### src/rtl/brew_uart_pkg.sv
// Shared definitions for the UART transmit path.
//   UART_DATA_W          byte width on request and TX lanes
//   DEFAULT_TIMEOUT_CYC  cycles a granted requester may sit with req_valid low before abort
//   arb_state_e          arbiter FSM encoding (ARB_IDLE, ARB_XFER)
package brew_uart_pkg;

  localparam int UART_DATA_W         = 8;
  localparam int DEFAULT_TIMEOUT_CYC = 1024;

  typedef enum logic {
    ARB_IDLE = 1'b0,
    ARB_XFER = 1'b1
  } arb_state_e;

endpackage

### src/rtl/rr_pick.sv
// Combinational round-robin picker.
//   req      request vector, one bit per requester
//   ptr      index of the most recent winner; scanning starts at ptr+1
//   winner   one-hot first requester found scanning ptr+1, ptr+2, ... (mod NUM_REQ)
//   any_req  at least one request bit set
module rr_pick #(
  parameter int NUM_REQ = 4,
  parameter int PTR_W   = $clog2(NUM_REQ)
) (
  input  logic [NUM_REQ-1:0] req,
  input  logic [PTR_W-1:0]   ptr,
  output logic [NUM_REQ-1:0] winner,
  output logic               any_req
);

  // One extra bit so ptr+off never overflows before the modulo fold.
  logic [PTR_W:0]   sum;
  logic [PTR_W-1:0] idx;
  logic             found;

  always_comb begin
    winner = '0;
    found  = 1'b0;
    sum    = '0;
    idx    = '0;
    for (int off = 1; off <= NUM_REQ; off++) begin
      sum = {1'b0, ptr} + (PTR_W+1)'(off);
      if (sum >= (PTR_W+1)'(NUM_REQ)) begin
        sum = sum - (PTR_W+1)'(NUM_REQ);
      end
      idx = sum[PTR_W-1:0];
      if (!found && req[idx]) begin
        winner[idx] = 1'b1;
        found       = 1'b1;
      end
    end
  end

  assign any_req = |req;

endmodule

### src/rtl/uart_tx_arbiter.sv
// Round-robin, per-message arbiter sharing one UART TX serializer among NUM_REQ producers.
//   clk, rst   system clock; synchronous active-high reset
//   req_valid  per-requester byte valid
//   req_data   flattened bytes, requester i at [i*DATA_W +: DATA_W]
//   req_last   byte is the final byte of its message
//   req_ready  byte accepted this cycle when paired with req_valid
//   tx_valid   byte offered to the UART TX
//   tx_data    byte to the UART TX (0 when idle)
//   tx_ready   UART TX can accept a byte
//   grant      one-hot current owner, 0 when idle
//   busy       message in progress (state is ARB_XFER)
//   abort      one-cycle pulse when the watchdog revokes a grant
//
// Handshake: a byte moves on every rising edge where valid and ready are both high on the
// same lane. Neither side may make valid depend on ready; the arbiter stores no data, so
// the granted requester's valid/data/last pass straight through to the TX lane and tx_ready
// passes straight back as that requester's req_ready.
module uart_tx_arbiter
  import brew_uart_pkg::*;
#(
  parameter int NUM_REQ     = 4,
  parameter int DATA_W      = UART_DATA_W,
  parameter int TIMEOUT_CYC = DEFAULT_TIMEOUT_CYC
) (
  input  logic                      clk,
  input  logic                      rst,
  input  logic [NUM_REQ-1:0]        req_valid,
  input  logic [NUM_REQ*DATA_W-1:0] req_data,
  input  logic [NUM_REQ-1:0]        req_last,
  output logic [NUM_REQ-1:0]        req_ready,
  output logic                      tx_valid,
  output logic [DATA_W-1:0]         tx_data,
  input  logic                      tx_ready,
  output logic [NUM_REQ-1:0]        grant,
  output logic                      busy,
  output logic                      abort
);

  localparam int                PTR_W    = $clog2(NUM_REQ);
  localparam int                CNT_W    = $clog2(TIMEOUT_CYC) + 1;
  localparam logic [CNT_W-1:0]  WD_LIMIT = CNT_W'(TIMEOUT_CYC - 1);
  localparam logic [PTR_W-1:0]  PTR_RST  = PTR_W'(NUM_REQ - 1);

  arb_state_e          state_q, state_d;
  logic [NUM_REQ-1:0]  grant_q, grant_d;
  logic [PTR_W-1:0]    ptr_q, ptr_d;
  logic [CNT_W-1:0]    wd_q, wd_d;
  logic                abort_q, abort_d;

  logic [NUM_REQ-1:0]  pick_onehot;
  logic                pick_any;
  logic [PTR_W-1:0]    pick_idx;
  logic                cur_valid;
  logic                cur_last;
  logic                fire;

  rr_pick #(
    .NUM_REQ (NUM_REQ),
    .PTR_W   (PTR_W)
  ) u_rr_pick (
    .req     (req_valid),
    .ptr     (ptr_q),
    .winner  (pick_onehot),
    .any_req (pick_any)
  );

  always_comb begin
    pick_idx = '0;
    for (int i = 0; i < NUM_REQ; i++) begin
      if (pick_onehot[i]) pick_idx = PTR_W'(i);
    end
  end

  // While in XFER the pointer always equals the granted index, so it doubles as the mux select.
  assign busy      = (state_q == ARB_XFER);
  assign grant     = grant_q;
  assign abort     = abort_q;
  assign cur_valid = req_valid[ptr_q];
  assign cur_last  = req_last[ptr_q];
  assign tx_valid  = busy & cur_valid;
  assign tx_data   = busy ? req_data[int'(ptr_q)*DATA_W +: DATA_W] : '0;
  assign fire      = tx_valid & tx_ready;

  always_comb begin
    req_ready = '0;
    for (int i = 0; i < NUM_REQ; i++) begin
      req_ready[i] = busy & tx_ready & (ptr_q == PTR_W'(i));
    end
  end

  always_comb begin
    state_d = state_q;
    grant_d = grant_q;
    ptr_d   = ptr_q;
    wd_d    = wd_q;
    abort_d = 1'b0;
    case (state_q)
      ARB_IDLE: begin
        wd_d = '0;
        if (pick_any) begin
          grant_d = pick_onehot;
          ptr_d   = pick_idx;
          state_d = ARB_XFER;
        end
      end
      ARB_XFER: begin
        if (fire && cur_last) begin
          grant_d = '0;
          wd_d    = '0;
          state_d = ARB_IDLE;
        end else if (cur_valid) begin
          // A valid byte waiting on tx_ready is backpressure, not a stall.
          wd_d = '0;
        end else if (wd_q == WD_LIMIT) begin
          // Pointer is left at the offender so it goes to the back of the rotation.
          abort_d = 1'b1;
          grant_d = '0;
          wd_d    = '0;
          state_d = ARB_IDLE;
        end else begin
          wd_d = wd_q + 1'b1;
        end
      end
      default: begin
        state_d = ARB_IDLE;
        grant_d = '0;
        wd_d    = '0;
      end
    endcase
  end

  always_ff @(posedge clk) begin
    if (rst) begin
      state_q <= ARB_IDLE;
      grant_q <= '0;
      ptr_q   <= PTR_RST;
      wd_q    <= '0;
      abort_q <= 1'b0;
    end else begin
      state_q <= state_d;
      grant_q <= grant_d;
      ptr_q   <= ptr_d;
      wd_q    <= wd_d;
      abort_q <= abort_d;
    end
  end

endmodule

### config.mk
export PLATFORM = asap7
export DESIGN_NAME = uart_tx_arbiter
export DESIGN_NICKNAME = d
export VERILOG_FILES = /design/src/rtl/brew_uart_pkg.sv /design/src/rtl/rr_pick.sv /design/src/rtl/uart_tx_arbiter.sv
export SDC_FILE = /design/constraint.sdc
export NUM_CORES = 1
export LEC_CHECK = 0
export ABC_AREA = 1
export CORE_MARGIN = 1.2
export CORE_UTILIZATION = 50
export CORNER = TC
export CTS_CLUSTER_DIAMETER = 20
export DETAILED_ROUTE_END_ITERATION = 12
export DONT_BUFFER_PORTS = 1
export PLACE_DENSITY = 0.68
export SYNTH_ARGS = -nofsm -noshare
export SYNTH_HDL_FRONTEND = slang
export SYNTH_SLANG_ARGS = --single-unit
### constraint.sdc
# times in ps, capacitances in fF
create_clock -name clk -period 350 [get_ports clk]
set_input_delay 35 -clock clk [delete_from_list [all_inputs] [get_ports clk]]
set_output_delay 35 -clock clk [all_outputs]
set_load 3 [all_outputs]
==> metrics.json, run 1 <==
{
  "switchingPower": {"value": 0.0002268, "unit": "W"},
  "worstReg2RegEnd": {"value": "grant[1]$_SDFFE_PP0P_"},
  "swShare": {"value": 0.5245},
  "synth_comb_area_leader": {"value": "simple AND/OR/NAND/NOR gates"},
  "critical_path.cell_chain": {"value": "INVx3 -> NOR2x1 -> BUFx3 -> AO22x1 -> OA21x2"},
  "cts-htree-levels": {"value": 1},
  "finalClockSkew": {"value": 4.179, "unit": "ps"},
  "timing.critical_path.slowest_cell_delay": {"value": 95, "unit": "ps"},
  "post-route-worst-setup-slack": {"value": 31.19, "unit": "ps"},
  "via_count": {"value": 1648},
  "synth_top_flop_cell": {"value": "DFFHQNx1"},
  "rsz0062_at_grt": {"value": "false"},
  "cp.arrival": {"value": 284, "unit": "ps"},
  "post-cts-setup-buffer-count": {"value": 0},
  "tightestPinTransition": {"value": 102.8, "unit": "ps"},
  "cts_num_sinks": {"value": 19},
  "core_area": {"value": 44.09, "unit": "um2"},
  "post_cts_resized": {"value": 0},
  "proportion_of_layout_cells_with_a_drive_suffix_above_1": {"value": 0.2376},
  "area_growth": {"value": 5.856, "unit": "%"},
  "number_of_primary_i_o_pins": {"value": 62},
  "place.port_buffers": {"value": 0},
  "floorplan.die.height": {"value": 9.277, "unit": "um"},
  "synthArstFlopShare": {"value": 0},
  "hold_path_startpoint": {"value": "rst"},
  "detailedRoute.firstIterationViolations": {"value": 31},
  "synth.net_count": {"value": 242},
  "dp_slack": {"value": 45.49, "unit": "ps"},
  "post_synthesis_share_of_cell_area_spent_on_xor_and_xnor_gates": {"value": 0.02774},
  "r2r.worst_path.cells": {"value": 8},
  "synth_instances": {"value": 199},
  "synth_most_common_cell": {"value": "INVx1"},
  "tritoncts": {"value": "built"},
  "period_needed": {"value": 318.8, "unit": "ps"},
  "synth.cell_area": {"value": 23.65, "unit": "um2"},
  "cts_max_path_buffers": {"value": 2},
  "largest_net_degree_at_the_start_of_global_routing": {"value": 23},
  "max_slew_margin": {"value": 0.6787},
  "netlist.top_cell.by_area": {"value": "DFFHQNx1"},
  "regToRegStartpoint": {"value": "ptr_q[1]$_SDFFE_PP1P_"},
  "synth.area.top_cells": {"value": "DFFHQNx1 23%, AO22x1 10%, OAI21x1 8.4%, NOR2x1 7.0%, AND3x1 5.5%"},
  "adder_and_majority_cell_fraction_of_the_synthesized_area": {"value": 0},
  "postRouteWirelength": {"value": 478, "unit": "um"},
  "status": {"value": "finished, final reports clean"},
  "synth_seq_area_share": {"value": 0.2343},
  "synth_largest_type_area_fraction": {"value": 0.2343},
  "cts-buffers-inserted": {"value": 3},
  "hold-path-endpoint": {"value": "grant[2]$_SDFFE_PP0P_"},
  "finalPower": {"value": 0.0004324, "unit": "W"},
  "die_area": {"value": 86.06, "unit": "um2"},
  "post_synth_num_cell_types": {"value": 27},
  "cellInternalPower": {"value": 0.0002056, "unit": "W"},
  "layout_worst_path_cycle_share": {"value": 0.9109},
  "routed_wire_length_per_instance": {"value": 1.912, "unit": "um"},
  "finalSetupViolations": {"value": 0},
  "clk_pin_slew_worst_paths": {"value": 31, "unit": "ps"},
  "die_width": {"value": 9.277, "unit": "um"},
  "fmaxAchievable": {"value": 3137, "unit": "MHz"},
  "pwr-share-clk": {"value": 0.072},
  "globalRoute.totalOverflow": {"value": 0},
  "timing.critical_path.required": {"value": 315, "unit": "ps"},
  "cts_root_buf": {"value": "BUFx2"},
  "gr-usage-all-layers": {"value": 0.06689},
  "hpwlAfterDp": {"value": 399, "unit": "um"},
  "startpoint_type": {"value": "flop"},
  "ys.warnings.count": {"value": 1},
  "synth_simple_gate_area_share": {"value": 0.3440},
  "max_capacitance_violation_total": {"value": 0},
  "cts_hold_buf": {"value": 2},
  "postSynthRegisterBits": {"value": 19},
  "reg2reg_setup_slack": {"value": 33, "unit": "ps"},
  "gp_routability_congestion": {"value": 0.5064},
  "drc_errors": {"value": 0},
  "worstSetupEndpointType": {"value": "primary output"},
  "combPwrFrac": {"value": 0.710},
  "drtPass1Iterations": {"value": 2},
  "finalMaxSlewViolations": {"value": 0},
  "initial_utilization": {"value": 0.5364},
  "antenna_cells": {"value": 0},
  "p_leak": {"value": 18.95, "unit": "nW"},
  "worstHoldPathCells": {"value": 3},
  "hold_viol_final": {"value": 0},
  "ant_nets": {"value": 0},
  "irDropWorstVdd": {"value": 3.522, "unit": "mV"},
  "vias_in_the_first_global_route": {"value": 1604},
  "power.share.sequential": {"value": 0.219},
  "worstHoldPathType": {"value": "in -> reg"},
  "synth_common_cells": {"value": "23 x INVx1, 19 x DFFHQNx1, 19 x NOR2x1"},
  "drt-vias-per-instance": {"value": 6.592},
  "finish.net_count": {"value": 246},
  "worstSkewPairLatency": {"value": 46, "unit": "ps"},
  "crit_path_max_fanout": {"value": 12},
  "criticalPathCategory": {"value": "reg -> out"},
  "powerDensity": {"value": 17270, "unit": "mW/mm2"},
  "grt_pass1_wl": {"value": 766, "unit": "um"},
  "post_synth.cell_area_avg": {"value": 0.1188, "unit": "um2"},
  "fin_tns_setup": {"value": 0, "unit": "ps"},
  "worst_path_max_delay_cell": {"value": "DFFHQNx1"},
  "synth-compound-area-share": {"value": 0.3009},
  "row_count": {"value": 24}
}
## flip-flops by register name (all words and copies together) (netlist names)
| name | flops |
|---|---|
| abort | 1 |
| busy | 1 |
| grant | 4 |
| ptr_q | 2 |
| wd_q | 11 |
## layout make-up
type | instances | area [um2]
Clock buffer | 4 | 0.2916
Tap cell | 48 | 1.400
Inverter | 25 | 1.152
Fill cell | 238 | 19.06
Timing Repair Buffer | 9 | 0.7436
Multi-Input combinational cell | 145 | 15.91
Sequential cell | 19 | 5.540
## cell usage in the layout, fill, tap and decap left out, drive strengths merged
| cell | Yosys | layout |
|---|---|---|
| INV | 25 | 25 |
| NOR2 | 22 | 22 |
| DFFHQN | 19 | 19 |
| NAND2 | 19 | 19 |
| AO22 | 18 | 18 |
| OAI21 | 17 | 17 |
| AND3 | 16 | 16 |
| BUF | 10 | 13 |
| OA21 | 12 | 12 |
| AOI21 | 11 | 11 |
| AND2 | 10 | 10 |
| NAND3 | 5 | 5 |
| NOR3 | 4 | 4 |
| AND4 | 3 | 3 |
| AO21 | 3 | 3 |
| XOR2 | 3 | 3 |
| XNOR2 | 1 | 1 |
| OR4 | 1 | 1 |
## cells by family after synthesis
logic type	Yosys count
DFF	19
and+or+nand+nor	80
AOI/OAI and AO/OA	61
buffers and inverters	35
xor gates and xnor gates	4
## power groups by stage
stage	logic, W	registers [W]	clock network [W]
5_1_grt	0.000324	0.0000955	0.0000336
3_3_place_gp	0.000302	0.0000976	0
4_1_cts	0.000308	0.0000947	0.0000316
2_1_floorplan	0.000295	0.0000933	0
6_report	0.000307	0.0000945	0.0000309
3_5_place_dp	0.000306	0.0000977	0
## per-stage QoR
step / hold WS (ps) / area (um2) / util / cells
5_1_grt: 18.28 / 25.03 / 0.5678 / 250
2_1_floorplan: 54.72 / 23.65 / - / 199
3_3_place_gp: 30.18 / 24.52 / 0.5562 / 243
6_report: 19.63 / 25.03 / 0.5678 / 250
3_5_place_dp: 30.62 / 24.52 / 0.5562 / 243
4_1_cts: 0.1874 / 24.96 / 0.5661 / 249
## how the worst max path moves through the flow
stage / from / to
2_1_floorplan: ptr_q[0]$_SDFFE_PP1P_ / ptr_q[0]$_SDFFE_PP1P_
3_3_place_gp: ptr_q[1]$_SDFFE_PP1P_ / ptr_q[0]$_SDFFE_PP1P_
3_5_place_dp: ptr_q[1]$_SDFFE_PP1P_ / grant[3]$_SDFFE_PP0P_
4_1_cts: ptr_q[1]$_SDFFE_PP1P_ / tx_data[2]
5_1_grt: ptr_q[1]$_SDFFE_PP1P_ / tx_data[5]
6_report: ptr_q[1]$_SDFFE_PP1P_ / tx_data[2]
## per-layer routing
| layer | track usage | vias to the layer above | wire length [um] |
|---|---|---|---|
| M1 | - | 678 | - |
| M2 | 0.1515 | 849 | 192 |
| M3 | 0.1191 | 90 | 198 |
| M4 | 0.02861 | 29 | 58 |
| M5 | 0.02778 | 2 | 28 |
| M6 | 0 | 0 | 0 |
| M7 | 0 | - | 0 |
## worst max-delay path, delay by kind of cell (launching register included)
family / cells / cell delay [ps]
AO/OA/AOI/OAI: 2 / 61
buffers and inverters: 2 / 63
AND/OR/NAND/NOR: 1 / 17
flip-flops: 1 / 95
Note: power is estimated with default switching activity, not from simulation.
==> run 2, diff against run 1 <==
--- a/config.mk
+++ b/config.mk
@@ -13,6 +13,7 @@
 export DETAILED_ROUTE_END_ITERATION = 12
 export DONT_BUFFER_PORTS = 1
 export PLACE_DENSITY = 0.68
+export RECOVER_POWER = 100
 export SYNTH_ARGS = -nofsm -noshare
 export SYNTH_HDL_FRONTEND = slang
 export SYNTH_SLANG_ARGS = --single-unit
==> run 2 against run 1 <==
- register-to-register slack got worse by 4 ps
- global-route usage unchanged
- via count decreased by 0.30%
- final area decreased by 0.93%
- die area unchanged
- sequential power about the same
- total power decreased by 1.2%
- non-clock buffer count unchanged
- clock-buffer cell count unchanged
==> metrics.json, run 2 (synthesis gave the netlist of run 1 again) <==
{
  "timing.critical_path.slowest_cell_delay": {"value": 53, "unit": "ps", "change": "-43 ps"},
  "tritoncts": {"value": "built"},
  "hold_viol_final": {"value": 0, "change": "unchanged"},
  "top_usage_layer_grt": {"value": "M2"},
  "seqCellArea": {"value": 5.540, "unit": "um2", "change": "unchanged"},
  "use_m3": {"value": 0.1191, "change": "unchanged"},
  "worstSetupEndpointType": {"value": "primary output"},
  "finish.net_count": {"value": 246, "change": "unchanged"},
  "die_area": {"value": 86.06, "unit": "um2", "change": "unchanged"},
  "gr-usage-all-layers": {"value": 0.06689, "change": "unchanged"},
  "critical_path.cell_chain": {"value": "BUFx3 -> INVx1 -> NOR2x1 -> BUFx3 -> AO22x1 -> OA21x2"},
  "tightestPinTransition": {"value": 102.8, "unit": "ps", "change": "+0.01381 ps"},
  "final_common_cell": {"value": "INVx1"},
  "place.port_buffers": {"value": 0, "change": "unchanged"},
  "routed_wire_length_per_instance": {"value": 1.916, "unit": "um", "change": "+0.21%"},
  "drt-vias-per-instance": {"value": 6.572, "change": "-0.30%"},
  "fmaxAchievable": {"value": 3081, "unit": "MHz", "change": "-1.8%"},
  "post-cts-setup-buffer-count": {"value": 0, "change": "unchanged"},
  "hpwlAfterDp": {"value": 399, "unit": "um", "change": "unchanged"},
  "cts_max_path_buffers": {"value": 2, "change": "unchanged"},
  "hold_path_startpoint": {"value": "rst"},
  "rsz0062_at_grt": {"value": "false"},
  "finalMaxSlewViolations": {"value": 0, "change": "unchanged"},
  "via_count": {"value": 1643, "change": "-0.30%"},
  "cts-buffers-inserted": {"value": 3, "change": "unchanged"},
  "area_growth": {"value": 4.870, "unit": "%"},
  "crit_path_from": {"value": "ptr_q[0]$_SDFFE_PP1P_"},
  "ant_nets": {"value": 0, "change": "unchanged"},
  "regToRegStartpoint": {"value": "ptr_q[0]$_SDFFE_PP1P_"},
  "proportion_of_layout_cells_with_a_drive_suffix_above_1": {"value": 0.2129, "change": "-0.02475"},
  "finalSetupViolations": {"value": 0, "change": "unchanged"},
  "max_capacitance_violation_total": {"value": 0, "change": "unchanged"},
  "gp_routability_congestion": {"value": 0.5064, "change": "unchanged"},
  "placed_cells_incl_taps": {"value": 243, "change": "unchanged"},
  "dp_slack": {"value": 45.49, "unit": "ps", "change": "unchanged"},
  "grtUsagem2": {"value": 0.1515, "change": "unchanged"},
  "drc_errors": {"value": 0, "change": "unchanged"},
  "cts_num_sinks": {"value": 19, "change": "unchanged"},
  "worstSkewPairLatency": {"value": 46, "unit": "ps", "change": "about the same"},
  "largest_net_degree_at_the_start_of_global_routing": {"value": 23, "change": "unchanged"},
  "globalRoute.totalOverflow": {"value": 0, "change": "unchanged"},
  "row_count": {"value": 24, "change": "unchanged"},
  "cts-htree-levels": {"value": 1, "change": "unchanged"},
  "startpoint_type": {"value": "flop"},
  "globalRoutem4Util": {"value": 0.02861, "change": "unchanged"},
  "irDropWorstVdd": {"value": 3.371, "unit": "mV", "change": "-4.3%"},
  "worst_path_max_delay_cell": {"value": "DFFHQNx1"},
  "initial_utilization": {"value": 0.5364, "change": "unchanged"},
  "vias_in_the_first_global_route": {"value": 1604, "change": "unchanged"},
  "criticalPathCategory": {"value": "reg -> out"},
  "largest_register_ffs": {"value": 11, "change": "unchanged"},
  "final_core_util": {"value": 0.5625, "change": "-0.005291"},
  "post_cts_resized": {"value": 0, "change": "unchanged"},
  "layout_worst_path_cycle_share": {"value": 0.9275, "change": "+0.01662"},
  "post_layout_nonfiller_instances": {"value": 250, "change": "unchanged"},
  "cpMostUsedCell": {"value": "BUFx3"},
  "layout_common_cells": {"value": "24 x INVx1, 21 x NOR2x1, 19 x DFFHQNx1"},
  "clk_pin_slew_worst_paths": {"value": 31, "unit": "ps", "change": "about the same"},
  "design_area": {"value": 24.80, "unit": "um2", "change": "-0.93%"},
  "status": {"value": "finished, final reports clean"},
  "detailed_place.area": {"value": 24.52, "unit": "um2", "change": "unchanged"},
  "drtPass1Iterations": {"value": 2, "change": "unchanged"},
  "antenna_cells": {"value": 0, "change": "unchanged"},
  "number_of_primary_i_o_pins": {"value": 62, "change": "unchanged"},
  "crit_path_max_fanout": {"value": 22, "change": "+10"},
  "cts_root_buf": {"value": "BUFx2"},
  "finalClockSkew": {"value": 4.366, "unit": "ps", "change": "+0.1871 ps"},
  "floorplan.die.height": {"value": 9.277, "unit": "um", "change": "unchanged"},
  "powerDensity": {"value": 17220, "unit": "mW/mm2", "change": "-0.30%"},
  "die_width": {"value": 9.277, "unit": "um", "change": "unchanged"},
  "detailedRoute.firstIterationViolations": {"value": 30, "change": "-3.2%"},
  "postRouteWirelength": {"value": 479, "unit": "um", "change": "+0.21%"},
  "multiInputGateArea": {"value": 15.72, "unit": "um2", "change": "-1.2%"},
  "max_slew_margin": {"value": 0.6787, "change": "about the same"},
  "post-route-worst-setup-slack": {"value": 25.38, "unit": "ps", "change": "-5.816 ps"},
  "grt_pass1_wl": {"value": 766, "unit": "um", "change": "unchanged"},
  "p_leak": {"value": 18.62, "unit": "nW", "change": "-1.7%"},
  "worstHoldPathType": {"value": "in -> reg"},
  "fin_tns_setup": {"value": 0, "unit": "ps", "change": "unchanged"},
  "timing.critical_path.required": {"value": 315, "unit": "ps", "change": "about the same"},
  "regMostFlops": {"value": "wd_q"},
  "period_needed": {"value": 324.6, "unit": "ps", "change": "+5.816 ps"},
  "cp.arrival": {"value": 290, "unit": "ps", "change": "+6 ps"},
  "core_area": {"value": 44.09, "unit": "um2", "change": "unchanged"},
  "nFillCells": {"value": 241, "change": "+1.3%"}
}
==> run 2: area by class of cell <==
class	count	share of cell area
Inverter	25	0.04527
Timing Repair Buffer	9	0.02939
Tap cell	48	0.05644
Sequential cell	19	0.2234
Clock buffer	4	0.01176
Multi-Input combinational cell	145	0.6337
==> run 2: path summary, 6_finish.rpt <==
kind / to / cells after the start / slack [ps]
worst min register to register: wd_q[10]$_SDFF_PP0_ / 1 / 60
worst max-delay path: tx_data[0] / 6 / 25
worst min-delay path: grant[2]$_SDFFE_PP0P_ / 3 / 20
worst max register to register: grant[1]$_SDFFE_PP0P_ / 11 / 29
==> run 2: per-stage QoR <==
step,hold slack [ps],total power [W]
floorplan,54.72,0.0003885
global placement,30.18,0.0003994
detailed placement,30.62,0.0004041
CTS,0.1874,0.0004345
global route,18.28,0.0004474
finish,19.68,0.0004271
==> run 2: worst max-delay path, delay by kind of cell (launching register included) <==
| family | cells | cell delay [ps] |
|---|---|---|
| buffers and inverters | 3 | 108 |
| flip-flops | 1 | 53 |
| AND/OR/NAND/NOR | 1 | 20 |
| AO/OA/AOI/OAI | 2 | 60 |
==> run 2: what timing repair did <==
action	in CTS	in global routing
hold endpoints to repair	4	3
setup endpoints to repair	0	0
hold buffers	2	1
==> run 2: power breakdown <==
group,total (W),internal (W),leakage [nW],switching (W)
combinational,0.000302,0.000109,14.1,0.000193
clock,0.0000309,0.0000117,0.273,0.0000192
sequential,0.0000943,0.0000828,4.20,0.0000115
total,0.000427,0.000203,18.6,0.000224
==> run 2: per-layer routing <==
layer | routed length, um | vias to the layer above
M1 | - | 678
M2 | 192 | 850
M3 | 197 | 84
M4 | 59 | 29
M5 | 28 | 2
M6 | 0 | 0
M7 | 0 | -
==> run 3, diff against run 2 <==
--- a/config.mk
+++ b/config.mk
@@ -5,7 +5,6 @@
 export SDC_FILE = /design/constraint.sdc
 export NUM_CORES = 1
 export LEC_CHECK = 0
-export ABC_AREA = 1
 export CORE_MARGIN = 1.2
 export CORE_UTILIZATION = 50
 export CORNER = TC
==> run 3 against run 2 <==
- global-route usage rose by 0.15 points
- final area is 16% lower
- total power decreased by 55%
==> metrics.json, run 3 <==
{
  "status": {"value": "finished, final reports clean"},
  "synth_instances": {"value": 178, "change": "-11%"},
  "layout_common_cells": {"value": "27 x AO21x1, 20 x AND2x2, 19 x DFFHQNx1"},
  "die_area": {"value": 74.79, "unit": "um2", "change": "-13%"},
  "cts_root_buf": {"value": "BUFx2"},
  "number_of_primary_i_o_pins": {"value": 62, "change": "unchanged"},
  "largest_register_ffs": {"value": 11, "change": "unchanged"},
  "drtPass1Iterations": {"value": 4, "change": "+2"},
  "largest_net_degree_at_the_start_of_global_routing": {"value": 22, "change": "-4.3%"},
  "timing.critical_path.required": {"value": 315, "unit": "ps", "change": "about the same"},
  "finish.net_count": {"value": 221, "change": "-10%"},
  "synth.area.top_cells": {"value": "DFFHQNx1 28%, AO21x1 12%, AND2x2 9.0%, OA211x2 7.8%, AND3x1 6.3%"},
  "worstHoldPathType": {"value": "in -> reg"},
  "initial_utilization": {"value": 0.5339, "change": "-0.002483"},
  "hold-path-endpoint": {"value": "grant[0]$_SDFFE_PP0P_"},
  "layout_worst_path_cycle_share": {"value": 0.9138, "change": "-0.01365"},
  "ys.warnings.count": {"value": 1, "change": "unchanged"},
  "globalRoute.totalOverflow": {"value": 0, "change": "unchanged"},
  "synthArstFlopShare": {"value": 0, "change": "unchanged"},
  "post-cts-setup-buffer-count": {"value": 0, "change": "unchanged"},
  "max_capacitance_violation_total": {"value": 0, "change": "unchanged"},
  "ant_nets": {"value": 0, "change": "unchanged"},
  "floorplan.die.height": {"value": 8.648, "unit": "um", "change": "-6.8%"},
  "synth_most_common_cell": {"value": "AO21x1"},
  "area_growth": {"value": 6.346, "unit": "%"},
  "design_area": {"value": 20.76, "unit": "um2", "change": "-16%"},
  "routed_wire_length_per_instance": {"value": 1.896, "unit": "um", "change": "-1.0%"},
  "tightestPinTransition": {"value": 99.76, "unit": "ps", "change": "-3.062 ps"},
  "post_synth.cell_area_avg": {"value": 0.1097, "unit": "um2", "change": "-7.7%"},
  "vias_in_the_first_global_route": {"value": 1507, "change": "-6.0%"},
  "cts_num_sinks": {"value": 19, "change": "unchanged"},
  "gr-usage-all-layers": {"value": 0.06838, "change": "+0.001496"},
  "regMostFlops": {"value": "wd_q"},
  "irDropWorstVdd": {"value": 2.469, "unit": "mV", "change": "-27%"},
  "criticalPathCategory": {"value": "reg -> out"},
  "drt-vias-per-instance": {"value": 7.054, "change": "+7.3%"},
  "die_width": {"value": 8.648, "unit": "um", "change": "-6.8%"},
  "synth_largest_type_area_fraction": {"value": 0.2838, "change": "+0.04952"},
  "final_common_cell": {"value": "AO21x1"},
  "max_slew_margin": {"value": 0.6883, "change": "+0.009568"},
  "clk_pin_slew_worst_paths": {"value": 33, "unit": "ps", "change": "+2 ps"},
  "synth_top_flop_cell": {"value": "DFFHQNx1"},
  "row_count": {"value": 22, "change": "-8.3%"},
  "hold_viol_final": {"value": 0, "change": "unchanged"},
  "worstSkewPairLatency": {"value": 46, "unit": "ps", "change": "about the same"},
  "grt_pass1_wl": {"value": 684, "unit": "um", "change": "-11%"},
  "netlist.top_cell.by_area": {"value": "DFFHQNx1"},
  "drc_errors": {"value": 0, "change": "unchanged"},
  "cts-buffers-inserted": {"value": 3, "change": "unchanged"},
  "rsz0062_at_grt": {"value": "false"},
  "fin_tns_setup": {"value": 0, "unit": "ps", "change": "unchanged"},
  "gp_routability_congestion": {"value": 0.5270, "change": "+4.1%"},
  "post_synth_num_cell_types": {"value": 20, "change": "-26%"},
  "place.port_buffers": {"value": 0, "change": "unchanged"},
  "hpwlAfterDp": {"value": 340.4, "unit": "um", "change": "-15%"},
  "worstSetupEndpointType": {"value": "primary output"},
  "postSynthRegisterBits": {"value": 19, "change": "unchanged"},
  "r2r.worst_path.cells": {"value": 5, "change": "-6"},
  "fmaxAchievable": {"value": 3127, "unit": "MHz", "change": "+1.5%"},
  "detailedRoute.firstIterationViolations": {"value": 38, "change": "+27%"},
  "period_needed": {"value": 319.8, "unit": "ps", "change": "-4.776 ps"},
  "worstHoldPathCells": {"value": 2, "change": "-1"},
  "proportion_of_layout_cells_with_a_drive_suffix_above_1": {"value": 0.3446, "change": "+0.1318"},
  "startpoint_type": {"value": "flop"},
  "tritoncts": {"value": "built"},
  "synth_common_cells": {"value": "27 x AO21x1, 20 x AND2x2, 19 x DFFHQNx1"},
  "synth.cell_area": {"value": 19.52, "unit": "um2", "change": "-17%"},
  "p_leak": {"value": 17.21, "unit": "nW", "change": "-7.5%"},
  "worstReg2RegEnd": {"value": "grant[1]$_SDFFE_PP0P_"},
  "core_area": {"value": 36.57, "unit": "um2", "change": "-17%"},
  "detailed_place.area": {"value": 20.41, "unit": "um2", "change": "-17%"},
  "cp.arrival": {"value": 285, "unit": "ps", "change": "-5 ps"},
  "via_count": {"value": 1559, "change": "-5.1%"},
  "hold_path_startpoint": {"value": "rst"},
  "finalSetupViolations": {"value": 0, "change": "unchanged"},
  "antenna_cells": {"value": 0, "change": "unchanged"},
  "crit_path_max_fanout": {"value": 21, "change": "-4.5%"},
  "powerDensity": {"value": 9288, "unit": "mW/mm2", "change": "-46%"},
  "finalClockSkew": {"value": 4.469, "unit": "ps", "change": "+0.1029 ps"},
  "cts_max_path_buffers": {"value": 2, "change": "unchanged"},
  "synth.net_count": {"value": 221, "change": "-8.7%"},
  "regToRegStartpoint": {"value": "wd_q[0]$_SDFF_PP0_"},
  "reg2reg_setup_slack": {"value": 52, "unit": "ps", "change": "+24 ps"},
  "synth_seq_area_share": {"value": 0.2838, "change": "+0.04952"},
  "finalMaxSlewViolations": {"value": 0, "change": "unchanged"},
  "postRouteWirelength": {"value": 419, "unit": "um", "change": "-13%"},
  "cts-htree-levels": {"value": 1, "change": "unchanged"}
}
run 3: worst max path at each step:
stage                                      from                     to  cells after the start  slack (ps)
final                     ptr_q[0]$_SDFFE_PP1P_             tx_data[0]                      5          30
after global routing      ptr_q[0]$_SDFFE_PP1P_             tx_data[0]                      5          16
after CTS                 ptr_q[0]$_SDFFE_PP1P_             tx_data[4]                      5          11
after detailed placement     wd_q[0]$_SDFF_PP0_  grant[1]$_SDFFE_PP0P_                      5          55
after global placement       wd_q[0]$_SDFF_PP0_  grant[2]$_SDFFE_PP0P_                      5          60
after floorplan              wd_q[0]$_SDFF_PP0_  grant[0]$_SDFFE_PP0P_                      5          68
run 3: power breakdown:
| group | switching [W] | internal [W] |
|---|---|---|
| sequential | 0.00000332 | 0.0000701 |
| clock | 0.0000192 | 0.0000117 |
| combinational | 0.0000467 | 0.0000418 |
run 3: repair_timing:
item                                   CTS  global route
gates resized for setup                  0             1
setup endpoints to repair                0             8
endpoints found under the hold margin    2             0
hold buffers                             1             0
run 3: cell type report:
type                       instances  area, um2
tap                               44      1.283
timing repair buffer               4     0.3062
clock buffer                       4     0.2916
multi-input combinational        132      12.54
inverter                          18     0.8019
sequential                        19      5.540
fill                             216      15.80
run 3: through the flow:
step           instances  utilization  total power (W)  worst slack, ps  hold WS [ps]
6_report             221       0.5678        0.0001928            30.16         3.052
5_1_grt              221       0.5678        0.0001999            16.22         2.698
4_1_cts              221       0.5682        0.0001939            10.76         2.587
3_5_place_dp         216       0.5582        0.0001654            55.24         41.93
3_3_place_gp         216       0.5582        0.0001640            60.28         41.68
2_1_floorplan        178            -        0.0001602            67.97         40.73
run 3: cell families (layout without fill, tap and decap cells):
family	after synthesis	after routing	synth area share
flip-flops	19	19	0.2838
XOR/XNOR	1	1	0.008215
AND/OR/NAND/NOR	75	75	0.3420
buffers and inverters	27	26	0.07394
AO/OA/AOI/OAI	56	56	0.2920
run 3: per-layer routing:
layer | vias up | global-route usage | part of all wire | wire length, um
M1 | 618 | - | - | -
M6 | 0 | 0 | 0 | 0
M5 | 0 | 0.03433 | 0.074 | 31
M7 | - | 0 | 0 | 0
M4 | 33 | 0.03784 | 0.12 | 51
M3 | 122 | 0.1259 | 0.45 | 190
M2 | 786 | 0.1383 | 0.35 | 145
run 3: worst max-delay path: stages, from the launching register on:
cell and delay (ps):
DFFHQNx1 58, BUFx2 40, INVx2 42, AO21x1 34, OR2x2 22, OA211x2 41
